This design was run with modified .lib files in place of the original ASAP7 PDK's. Gate delays, capacitances and power were changed (see the excerpt below), so these are not the results of the original ASAP7. The PDK's .lef, .gds and wire RC files are unchanged.

===== src/rtl/pipeline_hazard_controller.sv =====
// pipeline_hazard_controller: stall/flush/PC-select sequencer for a 5-stage MIPS pipeline.
// Priority is memory wait > taken branch > load-use > jump. Counters and MemError are registered.
module pipeline_hazard_controller #(
    parameter int COUNT_W     = 16,
    parameter int MEM_TIMEOUT = 64
) (
    input  logic               Clk,
    input  logic               Reset,
    input  logic               IDEX_MemRead,
    input  logic [4:0]         IDEX_Rt,
    input  logic [4:0]         IFID_Rs,
    input  logic [4:0]         IFID_Rt,
    input  logic               IFID_UsesRt,
    input  logic               ID_Jump,
    input  logic               EXMEM_Branch,
    input  logic               EXMEM_Taken,
    input  logic               DMemReq,
    input  logic               DMemReady,
    output logic               PCWrite,
    output logic               IFID_Write,
    output logic               IFID_Flush,
    output logic               IDEX_Write,
    output logic               IDEX_Bubble,
    output logic               EXMEM_Write,
    output logic               EXMEM_Flush,
    output logic               MEMWB_Bubble,
    output logic [1:0]         PCSrc,
    output logic [COUNT_W-1:0] StallCycles,
    output logic [COUNT_W-1:0] FlushEvents,
    output logic               MemError
);
    localparam int CW = $clog2(MEM_TIMEOUT + 1);
    typedef enum logic {RUN, MEM_WAIT} state_t;
    state_t        state;
    logic [CW-1:0] wait_cnt, wait_nxt;
    logic          freeze, branch, load_use, jump;
    always_comb begin
        freeze   = (state == RUN) ? (DMemReq & ~DMemReady) : ~DMemReady;
        branch   = ~freeze & EXMEM_Branch & EXMEM_Taken;
        load_use = ~freeze & ~branch & IDEX_MemRead & (IDEX_Rt != 5'd0) &
                   ((IDEX_Rt == IFID_Rs) | (IFID_UsesRt & (IDEX_Rt == IFID_Rt)));
        jump     = ~freeze & ~branch & ~load_use & ID_Jump;
        PCWrite      = ~Reset & ~freeze & ~load_use;
        IFID_Write   = ~Reset & ~freeze & ~load_use;
        IFID_Flush   = Reset | branch | jump;
        IDEX_Write   = ~Reset & ~freeze;
        IDEX_Bubble  = Reset | branch | load_use;
        EXMEM_Write  = ~Reset & ~freeze;
        EXMEM_Flush  = Reset | branch;
        MEMWB_Bubble = Reset | freeze;
        PCSrc        = Reset ? 2'd0 : branch ? 2'd1 : jump ? 2'd2 : 2'd0;
        // The wait counter parks at MEM_TIMEOUT so it cannot wrap while stuck.
        wait_nxt = !freeze ? '0 :
                   (state == RUN) ? CW'(1) :
                   (wait_cnt == CW'(MEM_TIMEOUT)) ? wait_cnt : wait_cnt + CW'(1);
    end
    always_ff @(posedge Clk) begin
        if (Reset) begin
            state       <= RUN;
            wait_cnt    <= '0;
            StallCycles <= '0;
            FlushEvents <= '0;
            MemError    <= 1'b0;
        end else begin
            state    <= freeze ? MEM_WAIT : RUN;
            wait_cnt <= wait_nxt;
            MemError <= MemError | (freeze & (wait_nxt == CW'(MEM_TIMEOUT)));
            if (!PCWrite && StallCycles != '1)
                StallCycles <= StallCycles + COUNT_W'(1);
            if ((branch | jump) && FlushEvents != '1)
                FlushEvents <= FlushEvents + COUNT_W'(1);
        end
    end
endmodule

===== config.mk =====
export PLATFORM = asap7
export DESIGN_NAME = pipeline_hazard_controller
export DESIGN_NICKNAME = d
export VERILOG_FILES = /design/src/rtl/pipeline_hazard_controller.sv
export SDC_FILE = /design/constraint.sdc
export NUM_CORES = 1
export LEC_CHECK = 0
export ABC_CLOCK_PERIOD_IN_PS = 440
export BC_NLDM_LIB_FILES = /design/modified/asap7sc7p5t_AO_RVT_FF_nldm_211120.lib /design/modified/asap7sc7p5t_INVBUF_RVT_FF_nldm_220122.lib /design/modified/asap7sc7p5t_OA_RVT_FF_nldm_211120.lib /design/modified/asap7sc7p5t_SIMPLE_RVT_FF_nldm_211120.lib /design/modified/asap7sc7p5t_SEQ_RVT_FF_nldm_220123.lib
export BUFFER_PORTS_ARGS = -buffer_cell BUFx2_ASAP7_75t_R
export CAP_MARGIN = 20
export CORE_UTILIZATION = 50
export CORNER = BC
export CTS_BUF_LIST = BUFx8_ASAP7_75t_R
export DETAILED_ROUTE_END_ITERATION = 7
export HOLD_SLACK_MARGIN = 3.0
export PLACE_DENSITY = 0.84
export SYNTH_ARGS = -nofsm -noshare
export SYNTH_HDL_FRONTEND = slang
export SYNTH_SLANG_ARGS = --single-unit

===== constraint.sdc =====
# times in ps, capacitances in fF
create_clock -name Clk -period 440 [get_ports Clk]
set_clock_uncertainty 15 [all_clocks]
set_input_delay 44 -clock Clk [delete_from_list [all_inputs] [get_ports Clk]]
set_output_delay 44 -clock Clk [all_outputs]
set_load 5 [all_outputs]

===== asap7_excerpts/config.mk =====
# Some lines of asap7/config.mk
# A value set with ?= is a default, which the design's own settings replace.
export DONT_USE_CELLS          = *x1p*_ASAP7* *xp*_ASAP7*
export DONT_USE_CELLS          += SDF* ICG*
export PLACE_DENSITY ?= 0.60
export MIN_ROUTING_LAYER       ?= M2
export MIN_CLK_ROUTING_LAYER   ?= M4
export MAX_ROUTING_LAYER       ?= M7

===== asap7_excerpts/tech.lef =====
# Some lines of asap7/lef/asap7_tech_1x_201209.lef
LAYER M1
  TYPE ROUTING ;
  DIRECTION VERTICAL ;
  PITCH 0.036 ;
  WIDTH 0.018 ;
END M1
LAYER M2
  TYPE ROUTING ;
  DIRECTION HORIZONTAL ;
  WIDTH 0.018 ;
  PITCH 0.045 0.036 ;
END M2
LAYER M3
  TYPE ROUTING ;
  DIRECTION VERTICAL ;
  PITCH 0.036 ;
  WIDTH 0.018 ;
END M3
LAYER M4
  TYPE ROUTING ;
  DIRECTION HORIZONTAL ;
  PITCH 0.048 ;
  WIDTH 0.024 ;
END M4
LAYER M5
  TYPE ROUTING ;
  DIRECTION VERTICAL ;
  PITCH 0.048 ;
  WIDTH 0.024 ;
END M5
LAYER M6
  TYPE ROUTING ;
  DIRECTION HORIZONTAL ;
  PITCH 0.064 ;
  WIDTH 0.032 ;
END M6
LAYER M7
  TYPE ROUTING ;
  DIRECTION VERTICAL ;
  PITCH 0.064 ;
  WIDTH 0.032 ;
  TYPE ROUTING ;
  DIRECTION VERTICAL ;
END M7
# Some lines of asap7/lef/asap7sc7p5t_28_R_1x_220121a.lef
SITE asap7sc7p5t
  CLASS CORE ;
  SIZE 0.054 BY 0.270 ;
END asap7sc7p5t

===== asap7_excerpts/setRC.tcl =====
# Some lines of asap7/setRC.tcl
# kohm/um and fF/um, for estimates until the routed wires are extracted.
set_layer_rc -layer M2 -resistance 4.62311E-02 -capacitance 1.84542E-01
set_layer_rc -layer M3 -resistance 3.63251E-02 -capacitance 1.53955E-01
set_layer_rc -layer M4 -resistance 2.03083E-02 -capacitance 1.89434E-01
set_layer_rc -layer M5 -resistance 1.93005E-02 -capacitance 1.71593E-01
set_layer_rc -layer M6 -resistance 1.18619E-02 -capacitance 1.76146E-01
set_layer_rc -layer M7 -resistance 1.25311E-02 -capacitance 1.47030E-01
set_wire_rc -signal -resistance 3.23151E-02 -capacitance 1.73323E-01
set_wire_rc -clock -resistance 5.13971E-02 -capacitance 1.44549E-01

===== asap7_excerpts/modified/cells.lib =====
/* Modified .lib (not the original ASAP7 values) */
/* Excerpt of the modified library that the flow read. It holds, for a selection of cell families,
   the type with the most instances after synthesis of the first run. It also covers part of the
   worst setup path after layout of the first run. Delay tables are given for some arcs of that
   path, cut to the rows and columns near its slews and loads. The other tables are samples, cut to
   their first index points. All files have the units and conditions of the first. Other cells,
   attributes and tables are omitted. */
/* /design/modified/asap7sc7p5t_AO_RVT_FF_nldm_211120.lib (modified) */
library (asap7sc7p5t_AO_RVT_FF_nldm_211120) {
  delay_model : table_lookup;
  capacitive_load_unit (1,ff);
  leakage_power_unit : "1pW";
  time_unit : "1ps";
  voltage_unit : "1V";
  nom_voltage : 0.77;
  lu_table_template (delay_template_7x7_x1) {
    variable_1 : input_net_transition;
    variable_2 : total_output_net_capacitance;
  }
  cell (AO21x1_ASAP7_75t_R) {
    area : 0.08748;
    leakage_power () {
      value : 71.3531;
    }
    pin (Y) {
      direction : output;
      function : "(A1 * A2) + (B)";
      timing () {
        related_pin : "A1";
        timing_sense : positive_unate;
        timing_type : combinational;
        cell_rise (delay_template_7x7_x1) {
          index_1 ("5, 10, 20");
          index_2 ("0.72, 1.44, 2.88");
          values ( \
            "11.198, 13.2638, 16.9639", \
            "11.9953, 14.0645, 17.7597", \
            "13.3155, 15.4225, 19.157" \
          );
        }
      }
    }
    pin (A1) {
      direction : input;
      capacitance : 0.489806;
      rise_capacitance : 0.489806;
      fall_capacitance : 0.483162;
    }
    pin (A2) {
      direction : input;
      capacitance : 0.500997;
      rise_capacitance : 0.500997;
      fall_capacitance : 0.500861;
    }
    pin (B) {
      direction : input;
      capacitance : 0.501226;
      rise_capacitance : 0.495186;
      fall_capacitance : 0.501226;
    }
  }
}
/* /design/modified/asap7sc7p5t_INVBUF_RVT_FF_nldm_220122.lib (modified) */
library (asap7sc7p5t_INVBUF_RVT_FF_nldm_211120) {
  lu_table_template (delay_template_7x7_x1) {
    variable_1 : input_net_transition;
    variable_2 : total_output_net_capacitance;
  }
  power_lut_template (power_template_7x7_x1) {
    variable_1 : input_transition_time;
    variable_2 : total_output_net_capacitance;
  }
  cell (BUFx2_ASAP7_75t_R) {
    area : 0.0729;
    leakage_power () {
      value : 60.0152;
    }
    pin (Y) {
      direction : output;
      function : "A";
      timing () {
        related_pin : "A";
        timing_sense : positive_unate;
        timing_type : combinational;
        cell_rise (delay_template_7x7_x1) {
          index_1 ("5, 10");
          index_2 ("5.76, 11.52, 23.04");
          values ( \
            "13.4728, 18.9048, 29.5833", \
            "14.5498, 19.9809, 30.6564" \
          );
        }
        cell_fall (delay_template_7x7_x1) {
          index_1 ("5, 10, 20");
          index_2 ("2.88, 5.76, 11.52");
          values ( \
            "10.9238, 13.5947, 18.4541", \
            "12.0716, 14.7219, 19.5798", \
            "14.2656, 16.9178, 21.7462" \
          );
        }
      }
    }
    pin (A) {
      direction : input;
      capacitance : 0.600124;
      rise_capacitance : 0.600124;
      fall_capacitance : 0.599774;
    }
  }
  cell (INVx1_ASAP7_75t_R) {
    area : 0.04374;
    leakage_power () {
      value : 32.29;
    }
    pin (Y) {
      direction : output;
      function : "!A";
      timing () {
        related_pin : "A";
        timing_sense : negative_unate;
        timing_type : combinational;
        cell_fall (delay_template_7x7_x1) {
          index_1 ("5, 10, 20, 40, 80");
          index_2 ("0.72, 1.44, 2.88, 5.76, 11.52, 23.04");
          values ( \
            "2.53452, 3.44455, 5.25385, 8.85557, 16.0408, 30.3857", \
            "3.19163, 4.28582, 6.13964, 9.70628, 16.8781, 31.2209", \
            "4.01836, 5.48651, 7.75381, 11.4746, 18.5951, 32.9593", \
            "5.04955, 7.02902, 10.0949, 14.7149, 22.0897, 36.4348", \
            "6.26729, 8.9235, 12.9713, 19.2385, 28.6389, 43.263" \
          );
        }
      }
      internal_power () {
        related_pin : "A";
        rise_power (power_template_7x7_x1) {
          index_1 ("5, 10, 20");
          index_2 ("0.72, 1.44");
          values ( \
            "0.257588, 0.265292", \
            "0.248013, 0.25265", \
            "0.251358, 0.253169" \
          );
        }
      }
    }
    pin (A) {
      direction : input;
      capacitance : 0.594833;
      rise_capacitance : 0.5948;
      fall_capacitance : 0.594833;
    }
  }
}
/* /design/modified/asap7sc7p5t_OA_RVT_FF_nldm_211120.lib (modified) */
library (asap7sc7p5t_OA_RVT_FF_nldm_211120) {
  lu_table_template (delay_template_7x7_x1) {
    variable_1 : input_net_transition;
    variable_2 : total_output_net_capacitance;
  }
  power_lut_template (power_template_7x7_x1) {
    variable_1 : input_transition_time;
    variable_2 : total_output_net_capacitance;
  }
  cell (OAI21x1_ASAP7_75t_R) {
    area : 0.11664;
    leakage_power () {
      value : 65.018;
    }
    pin (Y) {
      direction : output;
      function : "(!A1 * !A2) + (!B)";
      timing () {
        related_pin : "A1";
        timing_sense : negative_unate;
        timing_type : combinational;
        cell_rise (delay_template_7x7_x1) {
          index_1 ("5, 10");
          index_2 ("0.72, 1.44");
          values ( \
            "4.04077, 5.05622", \
            "4.83865, 5.83816" \
          );
        }
      }
      internal_power () {
        related_pin : "B";
        when : "(!A1 * A2)";
        rise_power (power_template_7x7_x1) {
          index_1 ("5, 10");
          index_2 ("0.72, 1.44");
          values ( \
            "0.475231, 0.48442", \
            "0.464222, 0.469767" \
          );
        }
      }
    }
    pin (A1) {
      direction : input;
      capacitance : 1.12768;
      rise_capacitance : 1.12768;
      fall_capacitance : 1.11468;
    }
    pin (A2) {
      direction : input;
      capacitance : 0.981817;
      rise_capacitance : 0.980625;
      fall_capacitance : 0.981817;
    }
    pin (B) {
      direction : input;
      capacitance : 1.25479;
      rise_capacitance : 1.25423;
      fall_capacitance : 1.25479;
    }
  }
}
/* /design/modified/asap7sc7p5t_SIMPLE_RVT_FF_nldm_211120.lib (modified) */
library (asap7sc7p5t_SIMPLE_RVT_FF_nldm_250407) {
  lu_table_template (delay_template_7x7) {
    variable_1 : input_net_transition;
    variable_2 : total_output_net_capacitance;
  }
  cell (AND3x1_ASAP7_75t_R) {
    area : 0.08748;
    cell_leakage_power : 49.0065;
    leakage_power () {
      value : 49.0065;
    }
    pin (Y) {
      direction : output;
      function : "(A * B * C)";
      timing () {
        related_pin : "A";
        timing_sense : positive_unate;
        timing_type : combinational;
        cell_rise (delay_template_7x7) {
          index_1 ("5, 10, 20");
          index_2 ("0.72, 1.44");
          values ( \
            "9.78098, 11.3706", \
            "10.5607, 12.1416", \
            "12.1064, 13.6955" \
          );
        }
      }
    }
    pin (A) {
      direction : input;
      capacitance : 0.646789;
      rise_capacitance : 0.645898;
      fall_capacitance : 0.646789;
    }
    pin (B) {
      direction : input;
      capacitance : 0.606323;
      rise_capacitance : 0.606323;
      fall_capacitance : 0.595263;
    }
    pin (C) {
      direction : input;
      capacitance : 0.638963;
      rise_capacitance : 0.638963;
      fall_capacitance : 0.627143;
    }
  }
  cell (NAND2x1_ASAP7_75t_R) {
    area : 0.08748;
    cell_leakage_power : 47.4648;
    leakage_power () {
      value : 47.4648;
    }
    pin (Y) {
      direction : output;
      function : "(!A) + (!B)";
      timing () {
        related_pin : "A";
        timing_sense : negative_unate;
        timing_type : combinational;
        cell_rise (delay_template_7x7) {
          index_1 ("5, 10, 20, 40, 80");
          index_2 ("1.44, 2.88, 5.76, 11.52");
          values ( \
            "4.97617, 6.96114, 10.8605, 18.6054", \
            "5.81818, 7.81667, 11.7304, 19.4847", \
            "7.49236, 9.56964, 13.4905, 21.2658", \
            "9.98203, 12.6886, 17.0799, 24.8554", \
            "13.6003, 17.1651, 22.9073, 32.0198" \
          );
        }
      }
    }
    pin (A) {
      direction : input;
      capacitance : 1.06819;
      rise_capacitance : 1.06819;
      fall_capacitance : 1.03486;
    }
    pin (B) {
      direction : input;
      capacitance : 1.06974;
      rise_capacitance : 1.06815;
      fall_capacitance : 1.06974;
    }
  }
  cell (NOR2x1_ASAP7_75t_R) {
    area : 0.08748;
    cell_leakage_power : 53.2126;
    leakage_power () {
      value : 53.2126;
    }
    pin (Y) {
      direction : output;
      function : "(!A * !B)";
      timing () {
        related_pin : "A";
        timing_sense : negative_unate;
        timing_type : combinational;
        cell_rise (delay_template_7x7) {
          index_1 ("5, 10, 20");
          index_2 ("0.72, 1.44, 2.88");
          values ( \
            "4.73646, 6.05516, 8.63438", \
            "5.58723, 6.94802, 9.54015", \
            "6.68329, 8.30574, 11.186" \
          );
        }
      }
    }
    pin (A) {
      direction : input;
      capacitance : 0.806186;
      rise_capacitance : 0.779035;
      fall_capacitance : 0.806186;
    }
    pin (B) {
      direction : input;
      capacitance : 0.817101;
      rise_capacitance : 0.817101;
      fall_capacitance : 0.81565;
    }
  }
  cell (OR3x1_ASAP7_75t_R) {
    area : 0.08748;
    cell_leakage_power : 45.1402;
    leakage_power () {
      value : 45.1402;
    }
    pin (Y) {
      direction : output;
      function : "(A) + (B) + (C)";
      timing () {
        related_pin : "A";
        timing_sense : positive_unate;
        timing_type : combinational;
        cell_rise (delay_template_7x7) {
          index_1 ("5, 10");
          index_2 ("0.72, 1.44, 2.88");
          values ( \
            "5.19248, 6.27437, 8.30222", \
            "5.92394, 7.00721, 9.03895" \
          );
        }
      }
    }
    pin (A) {
      direction : input;
      capacitance : 0.490271;
      rise_capacitance : 0.490271;
      fall_capacitance : 0.48935;
    }
    pin (B) {
      direction : input;
      capacitance : 0.45989;
      rise_capacitance : 0.451095;
      fall_capacitance : 0.45989;
    }
    pin (C) {
      direction : input;
      capacitance : 0.484701;
      rise_capacitance : 0.474872;
      fall_capacitance : 0.484701;
    }
  }
  cell (XNOR2x2_ASAP7_75t_R) {
    area : 0.16038;
    cell_leakage_power : 171.345;
    leakage_power () {
      value : 171.345;
    }
    pin (Y) {
      direction : output;
      function : "(A * B) + (!A * !B)";
      timing () {
        related_pin : "A";
        timing_sense : non_unate;
        timing_type : combinational;
        cell_rise (delay_template_7x7) {
          index_1 ("5, 10, 20");
          index_2 ("1.44, 2.88, 5.76");
          values ( \
            "16.7956, 18.6322, 21.9295", \
            "17.7315, 19.5724, 22.8665", \
            "19.3694, 21.2081, 24.5106" \
          );
        }
      }
    }
    pin (A) {
      direction : input;
      capacitance : 0.963194;
      rise_capacitance : 0.957489;
      fall_capacitance : 0.963194;
    }
    pin (B) {
      direction : input;
      capacitance : 0.902763;
      rise_capacitance : 0.902763;
      fall_capacitance : 0.817213;
    }
  }
}
/* /design/modified/asap7sc7p5t_SEQ_RVT_FF_nldm_220123.lib (modified) */
library (asap7sc7p5t_SEQ_RVT_FF_nldm_220123) {
  lu_table_template (delay_template_7x7) {
    variable_1 : input_net_transition;
    variable_2 : total_output_net_capacitance;
  }
  power_lut_template (passive_power_template_7x1) {
    variable_1 : input_transition_time;
  }
  cell (DFFHQNx1_ASAP7_75t_R) {
    area : 0.2916;
    leakage_power () {
      value : 103.982;
    }
    pin (QN) {
      direction : output;
      function : "IQN";
      timing () {
        related_pin : "CLK";
        timing_sense : non_unate;
        timing_type : rising_edge;
        cell_rise (delay_template_7x7) {
          index_1 ("5, 10, 20");
          index_2 ("0.72, 1.44");
          values ( \
            "20.5905, 22.6226", \
            "21.55, 23.5578", \
            "23.1139, 25.1472" \
          );
        }
      }
    }
    pin (CLK) {
      direction : input;
      capacitance : 0.584651;
      rise_capacitance : 0.579543;
      fall_capacitance : 0.584651;
      internal_power () {
        when : "(!D * !QN)";
        fall_power (passive_power_template_7x1) {
          index_1 ("5, 10, 20");
          values ( \
            "1.25549, 1.24536, 1.23634" \
          );
        }
      }
    }
    pin (D) {
      direction : input;
      capacitance : 0.695912;
      rise_capacitance : 0.695912;
      fall_capacitance : 0.693567;
    }
    ff (IQN,IQNN) {
      clocked_on : "CLK";
      next_state : "!D";
    }
  }
}

# results with the modified .lib
* Cells and area after synthesis of the first run, for the excerpt's cell types *
instances and area
  library cell                   count  total area (µm²)
  INVx1                          50     2.187
  DFFHQNx1                       41     11.956
  OAI21x1                        21     2.449
  OR3x1                          14     1.225
  XNOR2x2                        13     2.085
  AND3x1                         9      0.787
  NOR2x1                         9      0.787
  BUFx2                          9      0.656
  AO21x1                         8      0.700
  NAND2x1                        7      0.612
  types not in the excerpt (18)  80     8.865
  all cells                      261    32.309

* Cell delays on the worst setup path of the routed design of the first run *
With extracted wires. A load is pins plus wire; the timer also models wire resistance, so a delay can differ from the table's value at that load.

launch
  path kind = input -> output
  input arrival = 44.0 ps

arcs
  library cell  arc     edge in and out  wire delay to the input (ps)  input slew (ps)  fanout  load capacitance (fF)  cell delay (ps)  arrival at the output (ps)
  BUFx2         A -> Y  rise -> rise     0.0                           0.2              14      12.30                  17.6             61.6
  INVx1         A -> Y  rise -> fall     2.4                           30.2             31      21.81                  31.3             95.3
  NAND2x1       A -> Y  fall -> rise     1.7                           64.8             5       3.75                   16.9             114.0
  INVx1         A -> Y  rise -> fall     0.2                           20.3             3       2.44                   7.0              121.1
  NAND2x1       A -> Y  fall -> rise     0.1                           9.2              3       1.87                   6.2              127.5
  INVx1         A -> Y  rise -> fall     0.1                           8.4              4       2.33                   5.1              132.7
  BUFx2         A -> Y  fall -> fall     0.2                           7.5              1       5.10                   13.3             146.2

at the end point
  data arrival time = 146.6 ps
  required time = 381.0 ps
  slack = 234.4 ps

# results with the modified .lib
==> results of run 1 <==
metal layers:
metal	wire [µm]	vias to the layer above	track usage
M1	-	1011	-
M2	223	1264	0.1570
M3	273	136	0.1424
M4	71	35	0.04449
M5	26	0	0.02979
M6	0	0	0
M7	0	-	0
per-stage QoR:
step,instances,hold slack (ps),worst slack (ps),power (µW),area [µm²]
finish,381,10.30,234.4,449.0,38.90
global route,381,11.12,227.4,455.8,38.90
CTS,381,10.47,235.4,450.8,38.90
detailed placement,373,10.40,235.5,308.6,37.84
global placement,373,10.49,237.7,308.0,37.84
floorplan,261,8.047,251.9,294.8,32.31
state kept, by name, summed over array words and instances (netlist names):
signal,count
FlushEvents,16
MemError,1
StallCycles,16
state,1
wait_cnt,7
cells by family after synthesis:
group	after synthesis	synth area share
xor gates and xnor gates	14	0.06995
DFF	41	0.3700
and+or+nand+nor	83	0.2468
buffers and inverters	62	0.09792
AOI/OAI and AO/OA	61	0.2153
synthesized netlist by cell type:
| cell | count | area, µm² |
|---|---|---|
| AND2x2 | 7 | 0.6124 |
| OR5x1 | 8 | 0.9331 |
| AND5x1 | 3 | 0.3499 |
| OR4x2 | 4 | 0.4666 |
| OR3x4 | 2 | 0.2624 |
| AND4x2 | 2 | 0.2333 |
| BUFx2 | 9 | 0.6561 |
| OR3x1 | 14 | 1.225 |
| OA211x2 | 16 | 1.866 |
| XNOR2x1 | 1 | 0.1750 |
| NAND2x1 | 7 | 0.6124 |
| NOR2x1 | 9 | 0.7873 |
| OAI21x1 | 21 | 2.449 |
| OA21x2 | 9 | 0.9185 |
| BUFx6f | 1 | 0.1458 |
| AND3x1 | 9 | 0.7873 |
| BUFx3 | 2 | 0.1750 |
| AO21x1 | 8 | 0.6998 |
| INVx1 | 50 | 2.187 |
| AOI22x1 | 1 | 0.1458 |
| AND4x1 | 4 | 0.4082 |
| OA222x2 | 1 | 0.1750 |
| DFFHQNx1 | 41 | 11.96 |
| OR2x2 | 9 | 0.7873 |
| XNOR2x2 | 13 | 2.085 |
| AOI211x1 | 2 | 0.3499 |
| AOI21x1 | 3 | 0.3499 |
| OR4x1 | 5 | 0.5103 |
cell type report:
cell class | instances | area share
clock buffers | 5 | 0.02249
clock inverters | 3 | 0.004873
repair buffers | 66 | 0.1237
flip-flops and latches | 41 | 0.3073
multi-input cells | 158 | 0.4419
inverters | 50 | 0.05622
well taps | 58 | 0.04348
path summary, 6_finish.rpt:
check	slack, ps	to	cells after the start
min reg2reg	10	FlushEvents[15]$_SDFFE_PP0P_	1
min	10	FlushEvents[15]$_SDFFE_PP0P_	1
max reg2reg	284	StallCycles[9]$_SDFFE_PP0P_	6
max	234	IFID_Write	7
power by group through the flow:
stage	clock network (µW)	registers [µW]	logic, µW
after CTS	148	251	51.5
final	147	251	51.3
after global placement	0	257	51.0
after global routing	152	250	53.1
after detailed placement	0	257	51.5
after floorplan	0	257	38.1
critical path, stage by stage:
cell and delay [ps]:
BUFx2 18, INVx1 31, NAND2x1 17, INVx1 7, NAND2x1 6, INVx1 5
BUFx2 13
==> results.yml, run 1 <==
drt:
  routed_wl_um: 595
  vias: 2446
  drt-initial-drc-count: 74
  drc_errors: 0
  antenna_left: 0
  drt_first_pass_iters: 4
  via_per_inst: 6.420
  wire_per_inst_um: 1.562
timing:
  period_needed_ps: 205.6
  setup_tns_ps: 0
  rsz0062_at_grt: "false"
  hold_viol: 0
  final_max_slew_viol_count: 0
  setup_viol: 0
  fmax_mhz: 4863
  fin_crit_sh: 0.4674
  max_slew_margin: 0.7575
  tightest_slew_ps: 77.59
worst_setup_path:
  arrival_ps: 147
  r2r_start: "StallCycles[0]$_SDFFE_PP0P_"
  startpoint_type: "input pin"
  cp_max_fo: 31
  crit_path_end_kind: "output pin"
  startpoint: "Reset"
  cp.required_ps: 381
  worstSetupPathType: "input pin to output pin"
pwr:
  peakVddDrop_mv: 3.093
  switching_share: 0.1740
  combPwrFrac: 0.114
  sequentialPowerShare: 0.558
  p_per_area_mw_per_mm2: 11540
  internal_power_uw: 370.9
  power_leakage_uw: 0.01854
  clkPwrFrac: 0.328
  power_switching_uw: 78.11
layout:
  multi_input_area_um2: 17.19
  n_fill_cell: 362
  diodes: 0
  layout.nets: 346
  layout.cells.most_common: "BUFx2"
  seqCellArea_um2: 11.96
  drive_gt1_frac: 0.4211
  area_growth_pct: 20.40
  post-route-util: 0.6216
  layout_common_cells: "BUFx2 (66), INVx1 (51), DFFHQNx1 (41)"
clock_network:
  cts_setup_buffers: 0
  cts.sinks: 41
  clock-root-buffer: "BUFx8"
  clk_pin_slew_worst_paths_ps: 9
  clock_latency_ps: 26
  cts_buffer_depth: 2
  h-tree-depth: 2
  cts_tree: "built"
  ctsHoldBuffers: 0
  cts_resized: 0
  cts_made_buffers: 5
floorplan:
  io_pins: 67
  die_x_um: 10.04
  start_util: 0.5163
  die_y_um: 10.04
  fp.dieArea_um2: 100.8
  coreArea_um2: 62.58
  fp-row-count: 29
worst_hold_path:
  hp-start: "FlushEvents[15]$_SDFFE_PP0P_"
  hp-class: "register to register"
synthesis:
  synth_cells: 261
  syn_avg_cell_area_um2: 0.1238
  synthesis.nets: 285
  ys_seq_area_frac: 0.3700
  synth-seq-cells: 41
  yosysWarnings: 1
  synthesis.area_um2: 32.31
  ys_types: 28
global_route:
  grt_first_pass_wirelength_um: 997
  grt_remaining_overflow: 0
  grt_pass1_vias: 2330
  grt_max_degree: 32
  grt_use_total: 0.07605
placement:
  place_congestion: 0.5346
  io_buffers: 66
  hpwlAfterDp_um: 471.8
flow_run:
  maxCapViolCount: 0
outcome:
  outcome: "complete, no violations"
(Power assumes the default switching activity.)
==> run 2, diff against run 1 <==
Settings changed: ABC_CLOCK_PERIOD_IN_PS 440 to 190.
Clock period 440 ps to 190 ps, I/O delays scaled along.
# results with the modified .lib
==> run 2 against run 1 <==
Against the previous run: die area unchanged; clock power increased by 130%; sequential cell count unchanged; sequential share of layout area decreased by 0.24 points; design area increased by 0.79%; via count increased by 0.61%; count of clock-buffer cells in the layout unchanged; sequential power increased by 130%; highest routed layer unchanged; global-route usage decreased by 0.24 points; critical path depth decreased by 2; first-iteration DRC count decreased by 32%; combinational power increased by 140%.
==> results.yml, run 2 (synthesis gave the netlist of run 1 again) <==
layout:
  reg_top3: "FlushEvents (16), StallCycles (16), wait_cnt (7)"
  area_growth_pct: 21.35
  diodes: 0
  layout_common_cells: "BUFx2 (69), INVx1 (51), DFFHQNx1 (41)"
  n_fill_cell: 346
  layout.cells.most_common: "BUFx2"
  layout.nets: 350
  drive_gt1_frac: 0.4281
drt:
  vias: 2461
  wire_per_inst_um: 1.553
  routed_wl_um: 598
  drt_first_pass_iters: 3
  via_per_inst: 6.392
  antenna_left: 0
  drc_errors: 0
  drt-initial-drc-count: 50
worst_setup_path:
  cp_max_fo: 7
  arrival_ps: 134
  startpoint_type: "register"
  crit_path_end_kind: "output pin"
  critPathTopFamily: "compound AO/OA/AOI/OAI gates"
  reg2regPathDepth: 6
  cp_num_buf_inv: 1
  reg2reg_to: "StallCycles[9]$_SDFFE_PP0P_"
  worstSetupPathType: "register to output pin"
  slowest_delay_ps: 27
  reg2reg_slack_ps: 35
  crit_path_frequent_cell: "AO21x1"
  cp_cell_sequence: "AO21x1 -> AND4x2 -> OAI21x1 -> AO21x1 -> BUFx2"
  crit_slowest_cell: "DFFHQNx1"
  cp.required_ps: 156
  r2r_start: "StallCycles[0]$_SDFFE_PP0P_"
timing:
  period_needed_ps: 168.1
  setup_tns_ps: 0
  final_max_slew_viol_count: 0
  setup_viol: 0
  fin_crit_sh: 0.8848
  hold_viol: 0
  worst_slack_ps: 21.90
  max_slew_margin: 0.8216
  rsz0062_at_grt: "false"
  tightest_slew_ps: 57.07
  fmax_mhz: 5949
worst_hold_path:
  hp-start: "Reset"
  min_to: "StallCycles[15]$_SDFFE_PP0P_"
  hp-class: "input pin to register"
  holdPathStages: 3
floorplan:
  die_y_um: 10.04
  start_util: 0.5163
  fp.dieArea_um2: 100.8
  io_pins: 67
  fp-row-count: 29
  die_x_um: 10.04
  coreArea_um2: 62.58
placement:
  io_buffers: 66
  place_congestion: 0.5191
  post-place-ws_ps: 35.72
  hpwlAfterDp_um: 472.3
clock_network:
  cts_tree: "built"
  h-tree-depth: 2
  cts_made_buffers: 5
  clock_latency_ps: 26
  cts_resized: 0
  cts.sinks: 41
  cts_buffer_depth: 2
  clock-root-buffer: "BUFx8"
  clk_pin_slew_worst_paths_ps: 9
global_route:
  grt_use_total: 0.07360
  grt_max_degree: 23
  grt_first_pass_wirelength_um: 976
  grt_remaining_overflow: 0
  grt_pass1_vias: 2301
pwr:
  p_per_area_mw_per_mm2: 26610
  peakVddDrop_mv: 6.973
  power_leakage_uw: 0.01867
flow_run:
  maxCapViolCount: 0
outcome:
  outcome: "complete, no violations"
## run 2: cell types whose count changed in the layout (fill, tap and decap cells not counted), sizes merged
cell	delta
BUF	+4
## run 2: per-layer routing
metal	up-vias	GRT usage	wire [µm]
M1	1019	-	-
M6	0	0	0
M5	0	0.02085	19
M2	1290	0.1537	225
M3	119	0.1427	283
M4	33	0.04245	70
M7	-	0	0
## run 2: layout make-up
| class | instances | area (µm²) | area share |
|---|---|---|---|
| Inverter | 50 | 2.187 | 0.05578 |
| Sequential cell | 41 | 11.96 | 0.3049 |
| Tap cell | 58 | 1.691 | 0.04314 |
| Multi-Input combinational cell | 158 | 17.19 | 0.4385 |
| Timing Repair Buffer | 70 | 5.118 | 0.1305 |
| Clock inverter | 3 | 0.1895 | 0.004835 |
| Clock buffer | 5 | 0.8748 | 0.02231 |
## run 2: power by group
group	internal, µW	total (µW)	leakage [µW]	switching, µW
Clock	218	341	0.000638	123
Sequential	574	580	0.00465	6.05
Combinational	69.5	122	0.0134	52.4
Total	862	1040	0.0187	181
## run 2: how the worst max path moves through the flow
stage	startpoint	endpoint	slack, ps	cells after the start
final	state$_SDFF_PP0_	IFID_Flush	22	5
after CTS	state$_SDFF_PP0_	IFID_Flush	22	5
after floorplan	StallCycles[0]$_SDFFE_PP0P_	StallCycles[9]$_SDFFE_PP0P_	39	7
after global placement	StallCycles[0]$_SDFFE_PP0P_	StallCycles[13]$_SDFFE_PP0P_	38	6
after global routing	state$_SDFF_PP0_	IFID_Flush	18	5
after detailed placement	StallCycles[0]$_SDFFE_PP0P_	StallCycles[13]$_SDFFE_PP0P_	36	6
## run 2: worst reg2reg max path: stages (launching register included)
cell      delay, ps
DFFHQNx1         28
OR4x2            20
OR5x1            24
OR5x1            23
OA211x2          17
AO21x1           12
OA211x2          13
## run 2: what timing repair did
action,in CTS,in global routing
setup buffers,0,0
hold buffers,3,0
hold endpoints to repair,12,0
## run 2: per-stage QoR
step / hold slack [ps] / area (µm²) / std cells / util / total power, µW
finish: 4.801 / 39.21 / 385 / 0.6265 / 1043
global route: 4.853 / 39.21 / 385 / 0.6265 / 1057
CTS: 3.610 / 39.21 / 385 / 0.6265 / 1046
detailed placement: 9.474 / 37.92 / 374 / 0.6060 / 715.6
global placement: 9.359 / 37.92 / 374 / 0.6060 / 714.9
floorplan: 8.047 / 32.31 / 261 / - / 682.6
